$ cat config.mk
export PLATFORM = ihp-sg13g2
export DESIGN_NAME = io_uart_tx
export DESIGN_NICKNAME = d
export VERILOG_FILES = /design/src/rtl/io_uart_tx_pkg.sv /design/src/rtl/io_uart_tx_sync_fifo.sv /design/src/rtl/io_uart_tx.sv
export SDC_FILE = /design/constraint.sdc
export NUM_CORES = 1
export LEC_CHECK = 0
export ABC_CLOCK_PERIOD_IN_PS = 1450
export BUFFER_PORTS_ARGS = -buffer_cell sg13g2_buf_4
export CAP_MARGIN = 20
export CORE_MARGIN = 25
export CORE_UTILIZATION = 50
export CTS_CLUSTER_SIZE = 5
export DETAILED_ROUTE_END_ITERATION = 10
export PLACE_DENSITY = 0.71
export SYNTH_ARGS = -nofsm -noshare
export SYNTH_HDL_FRONTEND = slang
export SYNTH_SLANG_ARGS = --single-unit
$ cat constraint.sdc
create_clock -name clk -period 1.45 [get_ports clk]
set_input_delay 0.145 -clock clk [delete_from_list [all_inputs] [get_ports clk]]
set_output_delay 0.145 -clock clk [all_outputs]
set_load 0.03 [all_outputs]
$ cat src/rtl/io_uart_tx_pkg.sv
// io_uart_tx_pkg: register offsets and FSM state encodings shared by the UART transmitter
package io_uart_tx_pkg;
  localparam logic [1:0] REG_TXDATA  = 2'd0;
  localparam logic [1:0] REG_STATUS  = 2'd1;
  localparam logic [1:0] REG_BAUDDIV = 2'd2;
  localparam logic [1:0] REG_CTRL    = 2'd3;
  localparam logic [1:0] S_IDLE  = 2'd0;
  localparam logic [1:0] S_START = 2'd1;
  localparam logic [1:0] S_DATA  = 2'd2;
  localparam logic [1:0] S_STOP  = 2'd3;
endpackage

$ cat src/rtl/io_uart_tx_sync_fifo.sv
// io_uart_tx_sync_fifo: synchronous FIFO; a push while full is taken only if a pop frees a slot the same cycle
module io_uart_tx_sync_fifo #(
  parameter int DW = 8,
  parameter int AW = 3
) (
  input  logic          clk,
  input  logic          resetb,
  input  logic          push,
  input  logic          pop,
  input  logic [DW-1:0] din,
  output logic [DW-1:0] dout,
  output logic          full,
  output logic          empty,
  output logic [AW:0]   count
);
  localparam logic [AW:0] DEPTH = {1'b1, {AW{1'b0}}};
  logic [DW-1:0] mem [2**AW];
  logic [AW-1:0] wp, rp;
  logic do_push, do_pop;
  assign do_pop = pop && !empty;
  assign do_push = push && (!full || do_pop);
  assign full = count == DEPTH;
  assign empty = count == '0;
  assign dout = mem[rp];
  always_ff @(posedge clk)
    if (do_push) mem[wp] <= din;
  always_ff @(posedge clk) begin
    if (!resetb) begin
      wp <= '0;
      rp <= '0;
      count <= '0;
    end else begin
      if (do_push) wp <= wp + 1'b1;
      if (do_pop) rp <= rp + 1'b1;
      count <= count + {{AW{1'b0}}, do_push} - {{AW{1'b0}}, do_pop};
    end
  end
endmodule

$ cat src/rtl/io_uart_tx.sv
// io_uart_tx: memory-mapped 8N1 UART transmitter with TX FIFO, status, divisor and control registers
module io_uart_tx
  import io_uart_tx_pkg::*;
#(
  parameter logic [3:0]  BASE_ADDR   = 4'h0,
  parameter int          FIFO_AW     = 3,
  parameter logic [15:0] DEFAULT_DIV = 16'd434
) (
  input  logic        clk,
  input  logic        resetb,
  input  logic [7:0]  io_addr,
  input  logic        io_en,
  input  logic        io_we,
  input  logic [31:0] io_data_write,
  output logic [31:0] io_data_read,
  output logic        tx,
  output logic        irq
);
  logic sel, wr, push, pop, full, empty, busy, ovf, tx_en, irq_en;
  logic [1:0] rsel, state;
  logic [FIFO_AW:0] count;
  logic [7:0] dout, sh;
  logic [15:0] div, cnt;
  logic [2:0] bit_idx;
  logic [31:0] status;
  logic unused_bits;
  assign unused_bits = &{1'b0, io_addr[1:0], io_data_write[31:16]};
  assign sel = io_en && io_addr[7:4] == BASE_ADDR;
  assign rsel = io_addr[3:2];
  assign wr = sel && io_we;
  assign push = wr && rsel == REG_TXDATA;
  assign busy = state != S_IDLE;
  assign pop = !busy && tx_en && !empty;
  assign irq = irq_en && empty && !busy;
  assign status = 32'({count, ovf, busy, empty, full});
  assign io_data_read = !sel ? '0
                      : rsel == REG_STATUS ? status
                      : rsel == REG_BAUDDIV ? {16'b0, div}
                      : rsel == REG_CTRL ? {30'b0, irq_en, tx_en}
                      : '0;
  io_uart_tx_sync_fifo #(.DW(8), .AW(FIFO_AW)) u_fifo (
    .clk(clk), .resetb(resetb), .push(push), .pop(pop), .din(io_data_write[7:0]),
    .dout(dout), .full(full), .empty(empty), .count(count)
  );
  // every bit reloads from the live divisor, so a mid-frame BAUDDIV write applies from the next bit
  always_ff @(posedge clk) begin
    if (!resetb) begin
      state <= S_IDLE;
      tx <= 1'b1;
      cnt <= '0;
      sh <= '0;
      bit_idx <= '0;
      div <= DEFAULT_DIV;
      tx_en <= 1'b1;
      irq_en <= 1'b0;
      ovf <= 1'b0;
    end else begin
      if (wr && rsel == REG_BAUDDIV) div <= io_data_write[15:0] == '0 ? 16'd1 : io_data_write[15:0];
      if (wr && rsel == REG_CTRL) {irq_en, tx_en} <= io_data_write[1:0];
      if (push && full && !pop) ovf <= 1'b1;
      else if (wr && rsel == REG_STATUS && io_data_write[3]) ovf <= 1'b0;
      if (pop) begin
        sh <= dout;
        cnt <= div - 16'd1;
        tx <= 1'b0;
        state <= S_START;
      end else if (busy) begin
        if (cnt != '0) cnt <= cnt - 16'd1;
        else begin
          cnt <= div - 16'd1;
          if (state == S_START) begin
            tx <= sh[0];
            bit_idx <= '0;
            state <= S_DATA;
          end else if (state == S_DATA) begin
            if (bit_idx == 3'd7) begin
              tx <= 1'b1;
              state <= S_STOP;
            end else begin
              sh <= sh >> 1;
              tx <= sh[1];
              bit_idx <= bit_idx + 3'd1;
            end
          end else state <= S_IDLE;
        end
      end
    end
  end
endmodule
$ cat ihp-sg13g2_excerpts/config.mk
# Some lines of ihp-sg13g2/config.mk
# The design's config.mk overrides what is set with ?=.
export DONT_USE_CELLS += \
sg13g2_lgcp_1 \
sg13g2_sighold \
sg13g2_slgcp_1 \
sg13g2_dfrbp_2
export IO_PLACER_V ?= Metal2
export IO_PLACER_H ?= Metal3
export CORE_MARGIN ?= 17.5
export PLACE_DENSITY ?= 0.65
export MIN_ROUTING_LAYER    ?= Metal2
export MAX_ROUTING_LAYER    ?= Metal5
$ cat ihp-sg13g2_excerpts/tech.lef
# Some lines of ihp-sg13g2/lef/sg13g2_tech.lef
LAYER Metal1
  TYPE ROUTING ;
  DIRECTION HORIZONTAL ;
  PITCH 0.42 ;
  WIDTH 0.16 ;
END Metal1
LAYER Metal2
  TYPE ROUTING ;
  DIRECTION VERTICAL ;
  PITCH 0.48 ;
  WIDTH 0.20 ;
END Metal2
LAYER Metal3
  TYPE ROUTING ;
  DIRECTION HORIZONTAL ;
  PITCH 0.42 ;
  WIDTH 0.20 ;
END Metal3
LAYER Metal4
  TYPE ROUTING ;
  DIRECTION VERTICAL ;
  PITCH 0.48 ;
  WIDTH 0.20 ;
END Metal4
LAYER Metal5
  TYPE ROUTING ;
  DIRECTION HORIZONTAL ;
  PITCH 0.42 ;
  WIDTH 0.20 ;
END Metal5
# Some lines of ihp-sg13g2/lef/sg13g2_stdcell.lef
SITE CoreSite
  CLASS CORE ;
  SIZE 0.48 BY 3.78 ;
END CoreSite
$ cat ihp-sg13g2_excerpts/setRC.tcl
# Some lines of ihp-sg13g2/setRC.tcl
# kohm/um and pF/um, for estimates until the routed wires are extracted.
set_layer_rc -layer Metal2 -resistance 2.53519E-03 -capacitance 1.69121E-04
set_layer_rc -layer Metal3 -resistance 1.54329E-03 -capacitance 1.82832E-04
set_layer_rc -layer Metal4 -resistance 6.31424E-04 -capacitance 1.66454E-04
set_layer_rc -layer Metal5 -resistance 6.84051E-04 -capacitance 8.57431E-05
set_wire_rc -signal -resistance 2.07259E-03 -capacitance 1.73072E-04
set_wire_rc -clock -resistance 2.48603E-03 -capacitance 1.44812E-04
$ cat ihp-sg13g2_excerpts/cells.lib
/* Excerpt of the cell library that the flow read, with its values unchanged. Cells: for some kinds
   of gate, the type with the most instances after synthesis of run 1. Some cells of the worst setup
   path after layout of run 1 are included. Some of that path's arcs have their delay table, with
   only the index points near the path's slews and loads. Of an arc's conditions, only those that
   set its delay on the path are kept. The other tables are samples, cut to their first index
   points. Everything else is left out. */
/* ihp-sg13g2/lib/sg13g2_stdcell_typ_1p20V_25C.lib */
library (sg13g2_stdcell_typ_1p20V_25C) {
  delay_model : table_lookup;
  capacitive_load_unit (1,pf);
  leakage_power_unit : "1pW";
  time_unit : "1ns";
  voltage_unit : "1V";
  nom_temperature : 25;
  nom_voltage : 1.2;
  operating_conditions (sg13g2_stdcell_typ_1p20V_25C) {
    process : 1;
    temperature : 25;
    voltage : 1.2;
  }
  power_lut_template (POWER_7x7ds1) {
    variable_1 : input_transition_time;
    variable_2 : total_output_net_capacitance;
  }
  lu_table_template (TIMING_DELAY_7x7ds1) {
    variable_1 : input_net_transition;
    variable_2 : total_output_net_capacitance;
  }
  power_lut_template (passive_POWER_7x1ds1) {
    variable_1 : input_transition_time;
  }
  cell (sg13g2_a221oi_1) {
    area : 14.5152;
    pin (Y) {
      direction : "output";
      function : "!((A1*A2)+(B1*B2)+C1)";
      max_capacitance : 0.3;
      timing () {
        related_pin : "B1";
        timing_sense : negative_unate;
        timing_type : combinational;
        when : "(A1 * !A2 * B2 * !C1)";
        cell_rise (TIMING_DELAY_7x7ds1) {
          index_1 ("0.0186, 0.0966");
          index_2 ("0.001, 0.0234");
          values ( \
            "0.0954356, 0.296232", \
            "0.122105, 0.32595" \
          );
        }
      }
    }
    pin (A1) {
      direction : "input";
      capacitance : 0.00296655;
    }
    pin (A2) {
      direction : "input";
      capacitance : 0.00300247;
    }
    pin (B1) {
      direction : "input";
      capacitance : 0.00292453;
    }
    pin (B2) {
      direction : "input";
      capacitance : 0.00302059;
    }
    pin (C1) {
      direction : "input";
      capacitance : 0.0028559;
    }
  }
  cell (sg13g2_a22oi_1) {
    area : 10.8486;
    pin (Y) {
      direction : "output";
      function : "!((A1*A2)+(B1*B2))";
      max_capacitance : 0.3;
      timing () {
        related_pin : "A1";
        timing_sense : negative_unate;
        timing_type : combinational;
        when : "(A2 * B1)";
        cell_fall (TIMING_DELAY_7x7ds1) {
          index_1 ("0.0186, 0.0966, 0.174");
          index_2 ("0.001, 0.0234");
          values ( \
            "0.0444888, 0.13967", \
            "0.0760862, 0.181709", \
            "0.0964667, 0.219119" \
          );
        }
      }
    }
    pin (A1) {
      direction : "input";
      capacitance : 0.00310361;
    }
    pin (A2) {
      direction : "input";
      capacitance : 0.00309569;
    }
    pin (B1) {
      direction : "input";
      capacitance : 0.00303787;
    }
    pin (B2) {
      direction : "input";
      capacitance : 0.00301539;
    }
  }
  cell (sg13g2_buf_1) {
    area : 7.2576;
    cell_leakage_power : 110.317;
    pin (X) {
      direction : "output";
      function : "A";
      max_capacitance : 0.3;
      timing () {
        related_pin : "A";
        timing_sense : positive_unate;
        timing_type : combinational;
        cell_rise (TIMING_DELAY_7x7ds1) {
          index_1 ("0.0186, 0.0966, 0.174");
          index_2 ("0.0234, 0.039, 0.0648");
          values ( \
            "0.115315, 0.158891, 0.230819", \
            "0.149228, 0.192875, 0.26469", \
            "0.170779, 0.214343, 0.286279" \
          );
        }
      }
    }
    pin (A) {
      direction : "input";
      capacitance : 0.00226339;
    }
  }
  cell (sg13g2_dfrbpq_1) {
    area : 48.9888;
    cell_leakage_power : 510.516;
    pin (Q) {
      direction : "output";
      function : "IQ";
      max_capacitance : 0.3;
      timing () {
        related_pin : "CLK";
        timing_sense : non_unate;
        timing_type : rising_edge;
        cell_fall (TIMING_DELAY_7x7ds1) {
          index_1 ("0.0186, 0.0966, 0.174");
          index_2 ("0.001, 0.0234");
          values ( \
            "0.154285, 0.209118", \
            "0.191894, 0.246853", \
            "0.217177, 0.272107" \
          );
        }
      }
    }
    pin (CLK) {
      direction : "input";
      capacitance : 0.00276968;
      internal_power () {
        rise_power (passive_POWER_7x1ds1) {
          index_1 ("0.0186, 0.0966, 0.174");
          values ( \
            "0.0110468, 0.0106605, 0.0106869" \
          );
        }
      }
    }
    pin (D) {
      direction : "input";
      capacitance : 0.00141962;
    }
    pin (RESET_B) {
      direction : "input";
      capacitance : 0.00508666;
    }
    ff (IQ,IQN) {
      clear : "RESET_B'";
      clocked_on : "CLK";
      next_state : "D";
    }
  }
  cell (sg13g2_mux2_1) {
    area : 18.144;
    cell_leakage_power : 246.339;
    pin (X) {
      direction : "output";
      function : "(!S*A0)+(S*A1)";
      max_capacitance : 0.3;
      internal_power () {
        related_pin : "S";
        rise_power (POWER_7x7ds1) {
          index_1 ("0.0186, 0.0966, 0.174");
          index_2 ("0.001, 0.0234");
          values ( \
            "0.00907677, 0.00945737", \
            "0.00898543, 0.00934673", \
            "0.00895423, 0.00924473" \
          );
        }
      }
    }
    pin (A0) {
      direction : "input";
      capacitance : 0.00278055;
    }
    pin (A1) {
      direction : "input";
      capacitance : 0.00288461;
    }
    pin (S) {
      direction : "input";
      capacitance : 0.00505031;
    }
  }
  cell (sg13g2_nand3_1) {
    area : 9.072;
    pin (Y) {
      direction : "output";
      function : "!(A*B*C)";
      max_capacitance : 0.3;
      timing () {
        related_pin : "B";
        timing_sense : negative_unate;
        timing_type : combinational;
        cell_rise (TIMING_DELAY_7x7ds1) {
          index_1 ("0.0186, 0.0966");
          index_2 ("0.001, 0.0234");
          values ( \
            "0.0295372, 0.0930953", \
            "0.057047, 0.136423" \
          );
        }
      }
    }
    pin (A) {
      direction : "input";
      capacitance : 0.00287977;
    }
    pin (B) {
      direction : "input";
      capacitance : 0.00300949;
    }
    pin (C) {
      direction : "input";
      capacitance : 0.00297917;
    }
  }
  cell (sg13g2_nor2_1) {
    area : 7.2576;
    cell_leakage_power : 82.9235;
    pin (Y) {
      direction : "output";
      function : "!(A+B)";
      max_capacitance : 0.3;
    }
    pin (A) {
      direction : "input";
      capacitance : 0.00304068;
    }
    pin (B) {
      direction : "input";
      capacitance : 0.00291906;
    }
  }
  cell (sg13g2_o21ai_1) {
    area : 9.072;
    cell_leakage_power : 126.64;
    pin (Y) {
      direction : "output";
      function : "!((A1+A2)*B1)";
      max_capacitance : 0.3;
    }
    pin (A1) {
      direction : "input";
      capacitance : 0.00337155;
    }
    pin (A2) {
      direction : "input";
      capacitance : 0.0033406;
    }
    pin (B1) {
      direction : "input";
      capacitance : 0.00320963;
    }
  }
  cell (sg13g2_or2_1) {
    area : 9.072;
    pin (X) {
      direction : "output";
      function : "(A+B)";
      max_capacitance : 0.3;
      timing () {
        related_pin : "B";
        timing_sense : positive_unate;
        timing_type : combinational;
        cell_rise (TIMING_DELAY_7x7ds1) {
          index_1 ("0.0966, 0.174");
          index_2 ("0.001, 0.0234");
          values ( \
            "0.0863646, 0.152687", \
            "0.107793, 0.174958" \
          );
        }
      }
    }
    pin (A) {
      direction : "input";
      capacitance : 0.00246875;
    }
    pin (B) {
      direction : "input";
      capacitance : 0.00229712;
    }
  }
}
# After elaboration in Yosys (flattened, before gate mapping)
# Memory sizes are Yosys's and may differ from the RTL's. A register that Yosys moved wholly into a read port is not among the register bits.
# Cells that the tools add are included.
dict set report word_totals {
  ff_bits 59
  ram_bits 64
  out_inout_bits 34
  elab_cells 109
  mem_count 1
}
# memory depth word_bits read_ports rd_ports_with_merged_regs wr line
set mem_list {}
lappend mem_list {u_fifo.mem 8 8 1 1 1 io_uart_tx_sync_fifo.sv:17} ;# logic [DW-1:0] mem [2**AW];
dict set report classes {
  add_sub_neg 7
  n_eq_ne 13
  n_mux 35
  bitwise_logic 3
  reduce_logical 37
}
# cell count
set ops {}
lappend ops {{16-bit 2-to-1 mux} 7}
lappend ops {{8-bit 2-to-1 mux} 6}
lappend ops {{16-bit by 1-bit subtractor with 16-bit output, second input constant} 2}
lappend ops {{16-bit zero test} 1}
lappend ops {{16-bit nonzero test} 1}
lappend ops {{1-bit logical AND} 15}
lappend ops {{3-bit 2-to-1 mux} 5}
lappend ops {{1-bit 2-to-1 mux} 13}
lappend ops {{5-bit AND reduction} 2}
lappend ops {{2-bit nonzero test} 5}
lappend ops {{3-bit by 1-bit adder with 3-bit output, second input constant} 3}
lappend ops {{3-bit AND reduction} 3}
lappend ops {{4-bit zero test} 2}
lappend ops {{2-bit 2-to-1 mux} 4}
lappend ops {{2-bit != test, second input constant} 4}
lappend ops {{2-bit equality test, second input constant} 3}
lappend ops {{4-bit by 1-bit adder with 4-bit output} 1}
lappend ops {{2-bit by 1-bit equality test with 1-bit output, second input constant} 2}
lappend ops {{4-bit equality test, second input constant} 1}
lappend ops {{1-bit zero test} 4}
lappend ops {{4-bit by 3-bit != test with 1-bit output, second input constant} 1}
lappend ops {{4-bit by 1-bit subtractor with 4-bit output} 1}
lappend ops {{3-bit equality test, second input constant} 1}
lappend ops {{3-bit by 2-bit != test with 1-bit output, second input constant} 1}
lappend ops {{other kinds (5)} 7}

# Depth between registers and ports, before layout
# Gate-level depths: netlist of run 1.
dict set report logic_depth {
  word_depth 9
  mapped_depth 9
  ltp_nobuf 5
}

# Hierarchy
# Synthesis of run 1 repeated with hierarchy kept, for this count alone.
dict set report unflattened {
  hier_cells 653
  area_unflattened_um2 12533.5
}
# module n_inst cells_per_inst area_per_inst_um2 seq_area_each_um2
set by_module_without_submodules {}
lappend by_module_without_submodules {io_uart_tx_sync_fifo 1 255 6608.0 3772.1}
lappend by_module_without_submodules {io_uart_tx 1 398 5925.5 2400.5}

# Worst setup path after synthesis of run 1
# No wires, ideal clock.
dict set report synth_path {
  path_kind {register to register}
  startpoint {register state[1]}
  endpoint {memory u_fifo.mem[2][0]}
  arrival_time_ns 1.202
  required_time_ns 1.328
  setup_slack_ns 0.126
  stages_incl_launch_ff 10
  cell_sequence {dfrbpq_1 -> buf_2 -> nor2_1 -> buf_2 -> nand3_1 -> buf_1 -> a21o_1 -> nor4_1 -> buf_2 -> mux2_1}
}
dict set report synth_between {
  elab_chain_len 9
}
# item line
set synth_lines {}
lappend synth_lines {{start: declaration} io_uart_tx.sv:20} ;# logic [1:0] rsel, state;
lappend synth_lines {{start signal: assignment} io_uart_tx.sv:48} ;# state <= S_IDLE;
lappend synth_lines {{start signal: assignment} io_uart_tx.sv:66} ;# state <= S_START;
lappend synth_lines {{start signal: assignment} io_uart_tx.sv:74} ;# state <= S_DATA;
lappend synth_lines {{2-bit nonzero test} io_uart_tx.sv:32} ;# assign busy = state != S_IDLE;
lappend synth_lines {{1-bit zero test} io_uart_tx.sv:33} ;# assign pop = !busy && tx_en && !empty;
lappend synth_lines {{1-bit logical AND (2 in series)} io_uart_tx.sv:33}
lappend synth_lines {{1-bit logical AND} io_uart_tx_sync_fifo.sv:20} ;# assign do_pop = pop && !empty;
lappend synth_lines {{1-bit logical OR} io_uart_tx_sync_fifo.sv:21} ;# assign do_push = push && (!full || do_pop);
lappend synth_lines {{1-bit logical AND} io_uart_tx_sync_fifo.sv:21}
lappend synth_lines {{1-bit 2-to-1 mux} io_uart_tx_sync_fifo.sv:26} ;# if (do_push) mem[wp] <= din;
lappend synth_lines {{1-bit 2-to-1 mux (not written as such)} io_uart_tx_sync_fifo.sv:26}
lappend synth_lines {{end: declaration} io_uart_tx_sync_fifo.sv:17}
# No other way between the ends.

# Worst setup path after layout of run 1
dict set report layout_path {
  startpoint {register u_fifo.count[1]}
  endpoint {register cnt[10]}
}
dict set report layout_between {
  elab_chain_len 4
  word_cells_on_any_way 5
  classes_between {mux (1); reduce/logical (4)}
}
# item line
set layout_lines {}
lappend layout_lines {{start: declaration} io_uart_tx_sync_fifo.sv:14} ;# output logic [AW:0] count
lappend layout_lines {{start signal: assignment} io_uart_tx_sync_fifo.sv:35} ;# count <= count + {{AW{1'b0}}, do_push} - {{AW{1'b0}}, do_pop};
lappend layout_lines {{4-bit zero test *} io_uart_tx_sync_fifo.sv:23} ;# assign empty = count == '0;
lappend layout_lines {{1-bit zero test *} io_uart_tx.sv:33}
lappend layout_lines {{1-bit logical AND *} io_uart_tx.sv:33}
lappend layout_lines {{16-bit 2-to-1 mux or 2-bit nonzero test (tied branches)} n/a}
lappend layout_lines {{end signal: assignment} io_uart_tx.sv:64} ;# cnt <= div - 16'd1;
lappend layout_lines {{end signal: assignment} io_uart_tx.sv:68} ;# if (cnt != '0) cnt <= cnt - 16'd1;
lappend layout_lines {{end signal: assignment} io_uart_tx.sv:70} ;# cnt <= div - 16'd1;
lappend layout_lines {{end: declaration} io_uart_tx.sv:23} ;# logic [15:0] div, cnt;
# Mark *: on every way between the ends. The rest lies on a longest branch, timed or not.
# A chain may end at the register's enable or synchronous reset.

# Cells and area after synthesis of run 1, for the excerpt's cell types
# cell_type count total_area_um2
set synth_cells_by_type {}
lappend synth_cells_by_type {dfrbpq_1 126 6172.6}
lappend synth_cells_by_type {mux2_1 90 1633.0}
lappend synth_cells_by_type {buf_1 57 413.7}
lappend synth_cells_by_type {o21ai_1 53 480.8}
lappend synth_cells_by_type {nor2_1 47 341.1}
lappend synth_cells_by_type {nand3_1 15 136.1}
lappend synth_cells_by_type {a22oi_1 13 141.0}
lappend synth_cells_by_type {a221oi_1 6 87.1}
lappend synth_cells_by_type {or2_1 4 36.3}
lappend synth_cells_by_type {{other types (25)} 238 2895.8}
lappend synth_cells_by_type {{all cells} 649 12337.4}

# Slew, load and delay along the final worst setup path of run 1
# Loads are pin plus wire capacitance. Wire resistance can move a delay away from a plain table lookup.
dict set report layout_path_start {
  path_kind {register to register}
  launch_clock_arrival_ns 0.3555
}
# cell_type arc edges wire_delay_in_ns input_slew_ns load_pF cell_delay_ns
set layout_path_arcs {}
lappend layout_path_arcs {dfrbpq_1 {CLK -> Q} {rise -> fall} 0.0000 0.0232 0.0150 0.1906}
lappend layout_path_arcs {or4_1 {A -> X} {fall -> fall} 0.0002 0.0541 0.0093 0.2302}
lappend layout_path_arcs {nand3_1 {B -> Y} {fall -> rise} 0.0001 0.0602 0.0064 0.0614}
lappend layout_path_arcs {buf_4 {A -> X} {rise -> rise} 0.0001 0.0518 0.0237 0.1071}
lappend layout_path_arcs {buf_2 {A -> X} {rise -> rise} 0.0001 0.0404 0.0429 0.1304}
lappend layout_path_arcs {buf_1 {A -> X} {rise -> rise} 0.0009 0.0962 0.0378 0.1888}
lappend layout_path_arcs {a22oi_1 {A1 -> Y} {rise -> fall} 0.0006 0.1595 0.0060 0.1194}
lappend layout_path_arcs {a221oi_1 {B1 -> Y} {fall -> rise} 0.0001 0.0821 0.0048 0.1516}
lappend layout_path_arcs {or2_1 {B -> X} {rise -> rise} 0.0000 0.1383 0.0029 0.1035}
dict set report layout_capture {
  arrival_time_ns 1.6407
  required_time_ns 1.6929
  setup_slack_ns 0.0522
}

==> summary.txt, run 1 <==
Placed design
  – GP Congestion: 0.5263
  – PortBufs: 43
  – Pre-CTS setup slack: -0.07293 ns
  – Placed Cells: 845
  – HPWL Detailed: 18.39 mm

Clock network
  – Clock latency on the worst-skew pair: 0.37 ns
  – Clock Root Buffer: buf_8
  – TritonCTS buffer count: 49
  – Clock Sinks: 126
  – Maximum root-to-sink buffer count: 3
  – CTS H-tree lvls: 5
  – CTS tree: done
  – Clock-pin slew on the worst setup and hold paths: 0.02 ns

Timing
  – Rel. slew slack: 0.8694
  – Final setup violation count: 0
  – F_max: 715.4 MHz
  – Final worst slack: 0.05220 ns
  – Hold Vio Cnt, Final: 0
  – Fin crit period: 1.398 ns
  – Max-fanout violation count: 1
  – Slew Limit Fails: 0
  – Final period utilization: 0.9640
  – Skew final: 0.01218 ns
  – Slew at the pin closest to its max-slew limit: 0.3274 ns

Logic synthesis
  – Cell Area, Synth: 0.01234 mm2
  – Number of synthesis warnings: 1
  – Synth unique cells: 34
  – #FFs+latches synth: 126
  – Main synth FF type: dfrbpq_1
  – Syn_area_per_cell: 19.01 um2
  – Register area share after synthesis: 0.5003
  – Post-Syn Instances: 649

Final layout
  – Share of cells above drive strength 1: 0.1460
  – Number of fill cells in the layout: 1138
  – Non-Filler Instances: 911
  – Nets@finish: 955
  – Most frequent cells in the layout: tiehi (126), dfrbpq_1 (125), mux2_1 (90), buf_1 (75), o21ai_1 (53)
  – Antenna Cells: 0
  – Commonest non-fill, non-tap cell in the layout: tiehi
  – P&R area growth vs syn: 28.49%

Setup path
  – Launching point of the worst reg2reg path: u_fifo.count[1]
  – CP Max Fanout: 8
  – Reg2reg end: cnt[10]
  – FF-to-FF path depth: 8
  – Startpoint types: flop
  – Flop-to-flop setup slack: 0.05 ns
  – Critical Path RT: 1.69 ns
  – Worst Path Arrival: 1.64 ns
  – CP Capture Type: flop
  – Setup Crit Path Kind: reg -> reg

GRT
  – GRT Overall Usage: 0.07701
  – Vias in the first global route: 5606
  – Largest net degree at the start of global routing: 17
  – Initial antenna violation count: 0
  – Gr ovfl total: 0
  – First-pass GRT wire length: 37.98 mm

Floorplan
  – Core Footprint: 0.02425 mm2
  – Row count: 41
  – Well Taps: 0
  – Initial Util: 0.5088
  – I/O pin cnt: 78
  – Die Span Y: 207.1 um
  – DIE WIDTH: 207.1 um
  – DIE AREA: 0.04288 mm2

Routing
  – WL/cell: 26.72 um
  – Routed Wire Length: 24.35 mm
  – DRC errors left: 0
  – DRT antenna net count: 0
  – Drt first pass iters: 5
  – Routed via count: 5384
  – 1st-iter DRT viols: 387
  – Via density: 5.910

Power and ir drop
  – Worst vdd ir: 22.40 mV
  – Pwr/cell area: 805.8 mW/mm2
  – Leakage: 643.5 nW

Hold path
  – WHS Path Cells: 3
  – Hold Path Sink: div[1]
  – HP Class: in -> reg
  – Hold path start: io_data_write[1]

Flow run
  – Max-Cap Viols: 0

Status
  – Failing checks: fanout limit
  – Run status: finished, violations left
-- power breakdown --
group          internal, W  switching [W]
logic              0.00130        0.00149
registers          0.00523       0.000215
clock network      0.00327        0.00127
-- metrics by stage --
| step | instance area, um2 | setup TNS, ns | hold WS (ns) | total power (W) | utilization |
|---|---|---|---|---|---|
| final | 15850 | 0 | 0.02134 | 0.01277 | 0.6537 |
| after detailed placement | 14090 | -0.9899 | 0.2945 | 0.008002 | 0.5810 |
| after global routing | 15850 | -0.02017 | 0.01193 | 0.01327 | 0.6537 |
| after global placement | 14090 | -0.7864 | 0.2876 | 0.007944 | 0.5810 |
| after floorplan | 13350 | 0 | 0.2694 | 0.007323 | - |
| after CTS | 15710 | 0 | 0.003179 | 0.01259 | 0.6478 |
-- synth_stat cells (2+ instances only) --
cell | count | area [um2]
dfrbpq_1 | 126 | 6173
mux2_1 | 90 | 1633
buf_1 | 57 | 413.7
o21ai_1 | 53 | 480.8
nor2_1 | 47 | 341.1
a21oi_1 | 27 | 244.9
and2_1 | 27 | 244.9
nand4_1 | 23 | 250.4
nand2_1 | 21 | 152.4
mux4_1 | 16 | 609.6
inv_1 | 15 | 81.65
nand3_1 | 15 | 136.1
a22oi_1 | 13 | 141.0
buf_2 | 13 | 117.9
nor3_1 | 13 | 117.9
nor4_1 | 13 | 141.5
xnor2_1 | 13 | 188.7
a21o_1 | 10 | 127.0
buf_4 | 10 | 145.2
nor2b_1 | 10 | 90.72
a221oi_1 | 6 | 87.09
and4_1 | 5 | 72.58
xor2_1 | 5 | 72.58
nor4_2 | 4 | 87.09
or2_1 | 4 | 36.29
and3_1 | 2 | 25.40
nand2b_1 | 2 | 18.14
nand3b_1 | 2 | 25.40
or4_1 | 2 | 29.03
-- cell type report --
class,count,area (um2),area share
clock buffer,49,1504,0.09488
clock inverter,2,10.89,0.0006867
sequential,126,6174,0.3895
tie,142,1031,0.06501
multi-input combinational,426,5447,0.3436
inverter,15,81.65,0.005151
timing repair buffer,151,1604,0.1012
-- state kept, by name, indices dropped and copies added, names as in the netlist, named ones only --
name / count
bit_idx: 3
cnt: 16
div: 16
irq_en: 1
ovf: 1
sh: 8
state: 2
tx: 1
tx_en: 1
u_fifo.count: 4
u_fifo.mem: 64
u_fifo.rp: 3
u_fifo.wp: 3
-- critical path: stages, from the launching register on --
cell      delay (ns)
dfrbpq_1        0.19
or4_1           0.23
nand3_1         0.06
buf_4           0.11
buf_2           0.13
buf_1           0.19
a22oi_1         0.12
a221oi_1        0.15
or2_1           0.10
-- routing by layer --
metal / GRT usage / routed length (um) / up-vias
Metal1: - / - / 2799
Metal2: 0.1957 / 13120 / 2464
Metal3: 0.1201 / 10510 / 121
Metal4: 0.0003113 / 716 / 0
Metal5: 0 / 0 / -
-- logic make-up (layout without fill, tap and decap cells) --
kind of cell | count (synthesis) | in the layout | share of synthesized area
and+or+nand+nor | 192 | 192 | 0.1453
DFF | 126 | 126 | 0.5003
AOI/OAI and AO/OA | 110 | 110 | 0.08879
muxes | 106 | 106 | 0.1818
buffers and inverters | 95 | 217 | 0.06147
xor gates and xnor gates | 18 | 18 | 0.02118
other | 2 | 142 | 0.001177
-- repair_timing --
action                     in CTS  in global routing
hold endpoints to repair        8                  0
hold buffers                    5                  0
pin swaps                       2                  8
setup endpoints to repair       6                 65
setup buffers                   2                  8
cloned                          0                  0
resized for setup               2                 13
-- worst max path at each step --
stage                                from                to  cells after the start
after floorplan                  state[1]  u_fifo.mem[2][0]                      9
after global placement         io_addr[6]  u_fifo.mem[2][2]                      7
after detailed placement       io_addr[6]  u_fifo.mem[2][2]                      7
after CTS                          cnt[3]           cnt[13]                      7
after global routing      u_fifo.count[1]   io_data_read[1]                      6
final                     u_fifo.count[1]           cnt[10]                      8
(Power assumes the default switching activity.)
==> run 2: changes to the inputs <==
Settings changed: BUFFER_PORTS_ARGS -buffer_cell sg13g2_buf_4 to -buffer_cell sg13g2_buf_2, CAP_MARGIN 20 to not set.
==> summary.txt, run 2 (same netlist as run 1, synthesis figures left out) <==
Floorplan
  – Die Span Y: 207.1 um
  – Well Taps: 0
  – DIE WIDTH: 207.1 um
  – I/O pin cnt: 78
  – Core Footprint: 0.02425 mm2
  – Row count: 41
  – Initial Util: 0.5088
  – DIE AREA: 0.04288 mm2

Power and ir drop
  – Worst vdd ir: 8.607 mV
  – Leakage: 660.6 nW
  – Pint: 0.009758 W
  – Switching Fraction: 0.2333
  – Logic pwr share: 0.214
  – Clk pwr share: 0.359
  – Pwr/cell area: 818.1 mW/mm2
  – Seq pwr share: 0.427
  – Psw: 0.002970 W

Final layout
  – Most frequent cells in the layout: tiehi (126), dfrbpq_1 (124), mux2_1 (90), buf_1 (75), buf_2 (58)
  – Non-Filler Instances: 908
  – Largest regs: u_fifo.mem x64, cnt x16, div x16
  – P&R area growth vs syn: 26.10%
  – Share of cells above drive strength 1: 0.1421
  – Max reg flops: 64
  – Antenna Cells: 0
  – Number of fill cells in the layout: 1126
  – Commonest non-fill, non-tap cell in the layout: tiehi
  – Nets@finish: 952
  – Reg with most FFs: u_fifo.mem

Placed design
  – GP Congestion: 0.5267
  – PortBufs: 43
  – HPWL Detailed: 18.45 mm
  – Pre-CTS setup slack: -0.07401 ns
  – Placed Cells: 845

Timing
  – Fin crit period: 1.399 ns
  – Rel. slew slack: 0.8703
  – Final period utilization: 0.9646
  – Hold Vio Cnt, Final: 0
  – Slew at the pin closest to its max-slew limit: 0.3253 ns
  – Final worst slack: 0.05137 ns
  – F_max: 715.0 MHz
  – Slew Limit Fails: 0
  – Final TNS setup: 0 ns
  – Skew final: 0.01275 ns
  – Max-fanout violation count: 1
  – Final setup violation count: 0
  – RSZ-0062 raised after global routing: yes

Routing
  – WL/cell: 26.38 um
  – Metal3 wire length: 10.47 mm
  – Metal2 WL: 12.82 mm
  – DRT antenna net count: 0
  – Metal4 WL: 664 um
  – Drt first pass iters: 4
  – DRC errors left: 0
  – Via density: 5.955
  – Routed via count: 5407
  – 1st-iter DRT viols: 363
  – Routed Wire Length: 23.95 mm

Setup path
  – Reg2reg end: u_fifo.mem[5][1]
  – Flop-to-flop setup slack: 0.05 ns
  – Startpoint types: flop
  – FF-to-FF path depth: 6
  – CP Max Fanout: 8
  – Setup Crit Path Kind: reg -> reg
  – Critical Path RT: 1.69 ns
  – CP Capture Type: flop
  – Launching point of the worst reg2reg path: u_fifo.count[2]
  – Worst Path Arrival: 1.64 ns

Clock network
  – CTS H-tree lvls: 5
  – Clock-pin slew on the worst setup and hold paths: 0.03 ns
  – Clock Sinks: 126
  – Clock latency on the worst-skew pair: 0.37 ns
  – Clock Root Buffer: buf_8
  – Maximum root-to-sink buffer count: 3
  – CTS tree: done
  – TritonCTS buffer count: 49

Flow run
  – Max-Cap Viols: 0

GRT
  – Gr ovfl total: 0
  – Initial antenna violation count: 0
  – Vias in the first global route: 5518
  – First-pass GRT wire length: 37.39 mm
  – Largest net degree at the start of global routing: 17
  – GRT Overall Usage: 0.07646

Status
  – Run status: finished, violations left
  – Failing checks: fanout limit

Hold path
  – WHS Path Cells: 2
  – Hold path start: io_data_write[4]
  – Hold Path Sink: u_fifo.mem[7][4]
  – HP Class: in -> reg
[run 2: cell type report]
class,instances,area [um2],share of cell area
Sequential cell,126,6176,0.3970
Multi-Input combinational cell,426,5414,0.3480
Clock buffer,49,1504,0.09668
Timing Repair Buffer,148,1341,0.08618
Tie cell,142,1031,0.06624
Inverter,15,81.65,0.005248
Clock inverter,2,10.89,0.0006997
[run 2: through the flow]
stage	cell area (um2)	hold slack [ns]	total power [W]	util
6_report	15560	0.04174	0.01273	0.6416
5_1_grt	15560	0.01953	0.01320	0.6416
4_1_cts	15430	0.02220	0.01260	0.6363
3_5_place_dp	13830	0.2916	0.007998	0.5703
3_3_place_gp	13830	0.2851	0.007921	0.5703
2_1_floorplan	13350	0.2694	0.007323	-
[run 2: repair_timing]
item                       CTS  global route
hold endpoints to repair     7             0
setup buffers                0             8
hold buffers                 4             0
resized for setup            4            16
setup endpoints to repair    4            12
pin swaps                    0             8
[run 2: power groups by stage]
stage	Clock [W]	Combinational, W	Sequential, W
3_3_place_gp	0	0.00248	0.00544
4_1_cts	0.00459	0.00258	0.00542
5_1_grt	0.00477	0.00297	0.00547
2_1_floorplan	0	0.00196	0.00537
3_5_place_dp	0	0.00255	0.00545
6_report	0.00457	0.00273	0.00543
[run 2: how the worst max path moves through the flow]
stage,startpoint,cells after the start,end,slack [ns]
6_report,u_fifo.count[2],6,u_fifo.mem[5][1],0.05
2_1_floorplan,state[1],9,u_fifo.mem[2][0],0.13
4_1_cts,u_fifo.count[1],6,io_data_read[1],0.0009
3_5_place_dp,io_addr[6],7,u_fifo.mem[5][4],-0.07
3_3_place_gp,io_addr[6],7,u_fifo.mem[5][4],-0.05
5_1_grt,u_fifo.count[2],6,io_data_read[0],-0.009
[run 2: routing by layer]
| layer | track usage | vias to the layer above | part of all wire |
|---|---|---|---|
| Metal5 | 0 | - | 0 |
| Metal2 | 0.1922 | 2469 | 0.54 |
| Metal1 | - | 2805 | - |
| Metal4 | 0.0003113 | 0 | 0.028 |
| Metal3 | 0.1209 | 133 | 0.44 |
[run 2: critical path: stages, from the launching register on]
cell and delay [ns]:
dfrbpq_1 0.21, or4_1 0.12, nand3_1 0.16, a21oi_2 0.20, nand4_1 0.24, buf_2 0.19
mux2_1 0.16
==> run 3: changes to the inputs <==
Settings changed: REMOVE_ABC_BUFFERS set to 1.
==> summary.txt, run 3 (same netlist as run 1, synthesis figures left out) <==
Floorplan
  – Core Footprint: 0.02425 mm2
  – DIE AREA: 0.04288 mm2
  – I/O pin cnt: 78
  – DIE WIDTH: 207.1 um
  – Initial Util: 0.5088
  – Well Taps: 0
  – Row count: 41
  – Die Span Y: 207.1 um

Clock network
  – CTS tree: done
  – CTS H-tree lvls: 5
  – Maximum root-to-sink buffer count: 3
  – Clock latency on the worst-skew pair: 0.37 ns
  – TritonCTS buffer count: 49
  – Clock Root Buffer: buf_8
  – Clock-pin slew on the worst setup and hold paths: 0.02 ns
  – Clock Sinks: 126

Routing
  – 1st-iter DRT viols: 334
  – DRC errors left: 0
  – Via density: 6.037
  – Drt first pass iters: 5
  – WL/cell: 27.18 um
  – Routed Wire Length: 24.47 mm
  – Routed via count: 5433
  – DRT antenna net count: 0

Placed design
  – PortBufs: 43
  – HPWL Detailed: 18.78 mm
  – Placed Cells: 841
  – GP Congestion: 0.5235

Final layout
  – Final core utilization: 0.6394
  – Most frequent cells in the layout: tiehi (126), dfrbpq_1 (124), mux2_1 (90), buf_1 (66), buf_2 (56)
  – Reg with most FFs: u_fifo.mem
  – Commonest non-fill, non-tap cell in the layout: tiehi
  – Share of cells above drive strength 1: 0.1478
  – Antenna Cells: 0
  – Max reg flops: 64
  – P&R area growth vs syn: 25.68%
  – Nets@finish: 944
  – Largest regs: u_fifo.mem x64, cnt x16, div x16
  – Non-Filler Instances: 900
  – Number of fill cells in the layout: 1191

Timing
  – Max-fanout violation count: 1
  – Hold Vio Cnt, Final: 0
  – Rel. slew slack: 0.8680
  – Fin crit period: 1.402 ns
  – Final setup violation count: 0
  – Final period utilization: 0.9672
  – Slew at the pin closest to its max-slew limit: 0.3309 ns
  – Skew final: 0.007308 ns
  – F_max: 713.0 MHz
  – Slew Limit Fails: 0
  – RSZ-0062 raised after global routing: yes

Hold path
  – Hold Path Sink: u_fifo.mem[0][0]
  – Hold path start: io_data_write[0]
  – HP Class: in -> reg
  – WHS Path Cells: 2

Setup path
  – CP Capture Type: primary output
  – Startpoint types: flop
  – Flop-to-flop setup slack: 0.05 ns
  – Setup Crit Path Kind: reg -> out
  – CP Max Fanout: 7
  – Critical Path RT: 1.31 ns
  – FF-to-FF path depth: 7
  – Reg2reg end: u_fifo.mem[0][5]
  – Launching point of the worst reg2reg path: u_fifo.count[2]
  – Worst Path Arrival: 1.26 ns

Status
  – Failing checks: fanout limit
  – Run status: finished, violations left

Power and ir drop
  – Pwr/cell area: 824.6 mW/mm2
  – Worst vdd ir: 13.11 mV
  – Leakage: 650.0 nW

GRT
  – Gr ovfl total: 0
  – GRT Overall Usage: 0.07735
  – Metal4 track demand over resource: 0.004255
  – Initial antenna violation count: 0
  – Largest net degree at the start of global routing: 17
  – Vias in the first global route: 5540
  – First-pass GRT wire length: 37.90 mm
  – Metal3 Resource Use GR: 0.1114
  – Layer with the highest usage: Metal2
  – GR Util Metal2: 0.2045

Flow run
  – Max-Cap Viols: 0
[run 3: cell types whose count changed in the layout (fill, tap and decap cells not counted), sizes merged]
cell,before,now
dlygate4sd3,4,2
buf,193,187
[run 3: per-stage QoR]
step           setup slack, ns  area [um2]  power [W]  hold slack (ns)   TNS, ns
2_1_floorplan           -1.016       12680   0.007154           0.2093    -65.75
3_3_place_gp          0.009826       13790   0.008008           0.2864         0
3_5_place_dp          -0.01341       13790   0.008083           0.2915  -0.01341
4_1_cts               0.001794       15370    0.01270        0.0004688         0
5_1_grt               -0.03170       15510    0.01327        0.0002650   -0.1280
6_report               0.04753       15510    0.01279          0.01658         0
[run 3: per-layer routing]
metal | wire [um] | vias to the layer above
Metal1 | - | 2781
Metal2 | 13740 | 2473
Metal3 | 9692 | 179
Metal4 | 1034 | 0
Metal5 | 0 | -
[run 3: area by class of cell]
cell class / count / area (um2) / area share
tie cells: 142 / 1031 / 0.06646
clock buffers: 49 / 1504 / 0.09700
multi-input cells: 426 / 5423 / 0.3498
clock inverters: 2 / 10.89 / 0.0007021
repair buffers: 140 / 1279 / 0.08249
inverters: 15 / 81.65 / 0.005266
flip-flops and latches: 126 / 6176 / 0.3983
[run 3: worst max-delay path by stage]
stage	from	to	slack (ns)	cells past startpoint
after CTS	u_fifo.count[0]	irq	0.002	5
after floorplan	state[1]	u_fifo.mem[2][0]	-1.02	5
after global routing	u_fifo.count[1]	io_data_read[0]	-0.03	7
after global placement	cnt[3]	sh[4]	0.01	8
after detailed placement	cnt[3]	sh[4]	-0.01	8
final	u_fifo.count[1]	irq	0.05	5
[run 3: critical path, cell delays in order, from the launching register on]
cell      delay [ns]
dfrbpq_1        0.19
buf_4           0.10
nor4_2          0.21
buf_2           0.14
and3_1          0.16
buf_8           0.10
[run 3: repair_timing]
item / 4_1_cts / 5_1_grt
hold buffers: 2 / 0
endpoints found under the setup margin: 4 / 69
setup buffers: 1 / 5
gates resized for setup: 2 / 22
pin swaps: 1 / 5
endpoints found under the hold margin: 2 / 0
[run 3: power breakdown]
part,total (W),internal (W),switching [W]
sequential,0.00545,0.00523,0.000219
combinational,0.00277,0.00125,0.00152
clock,0.00456,0.00327,0.00129
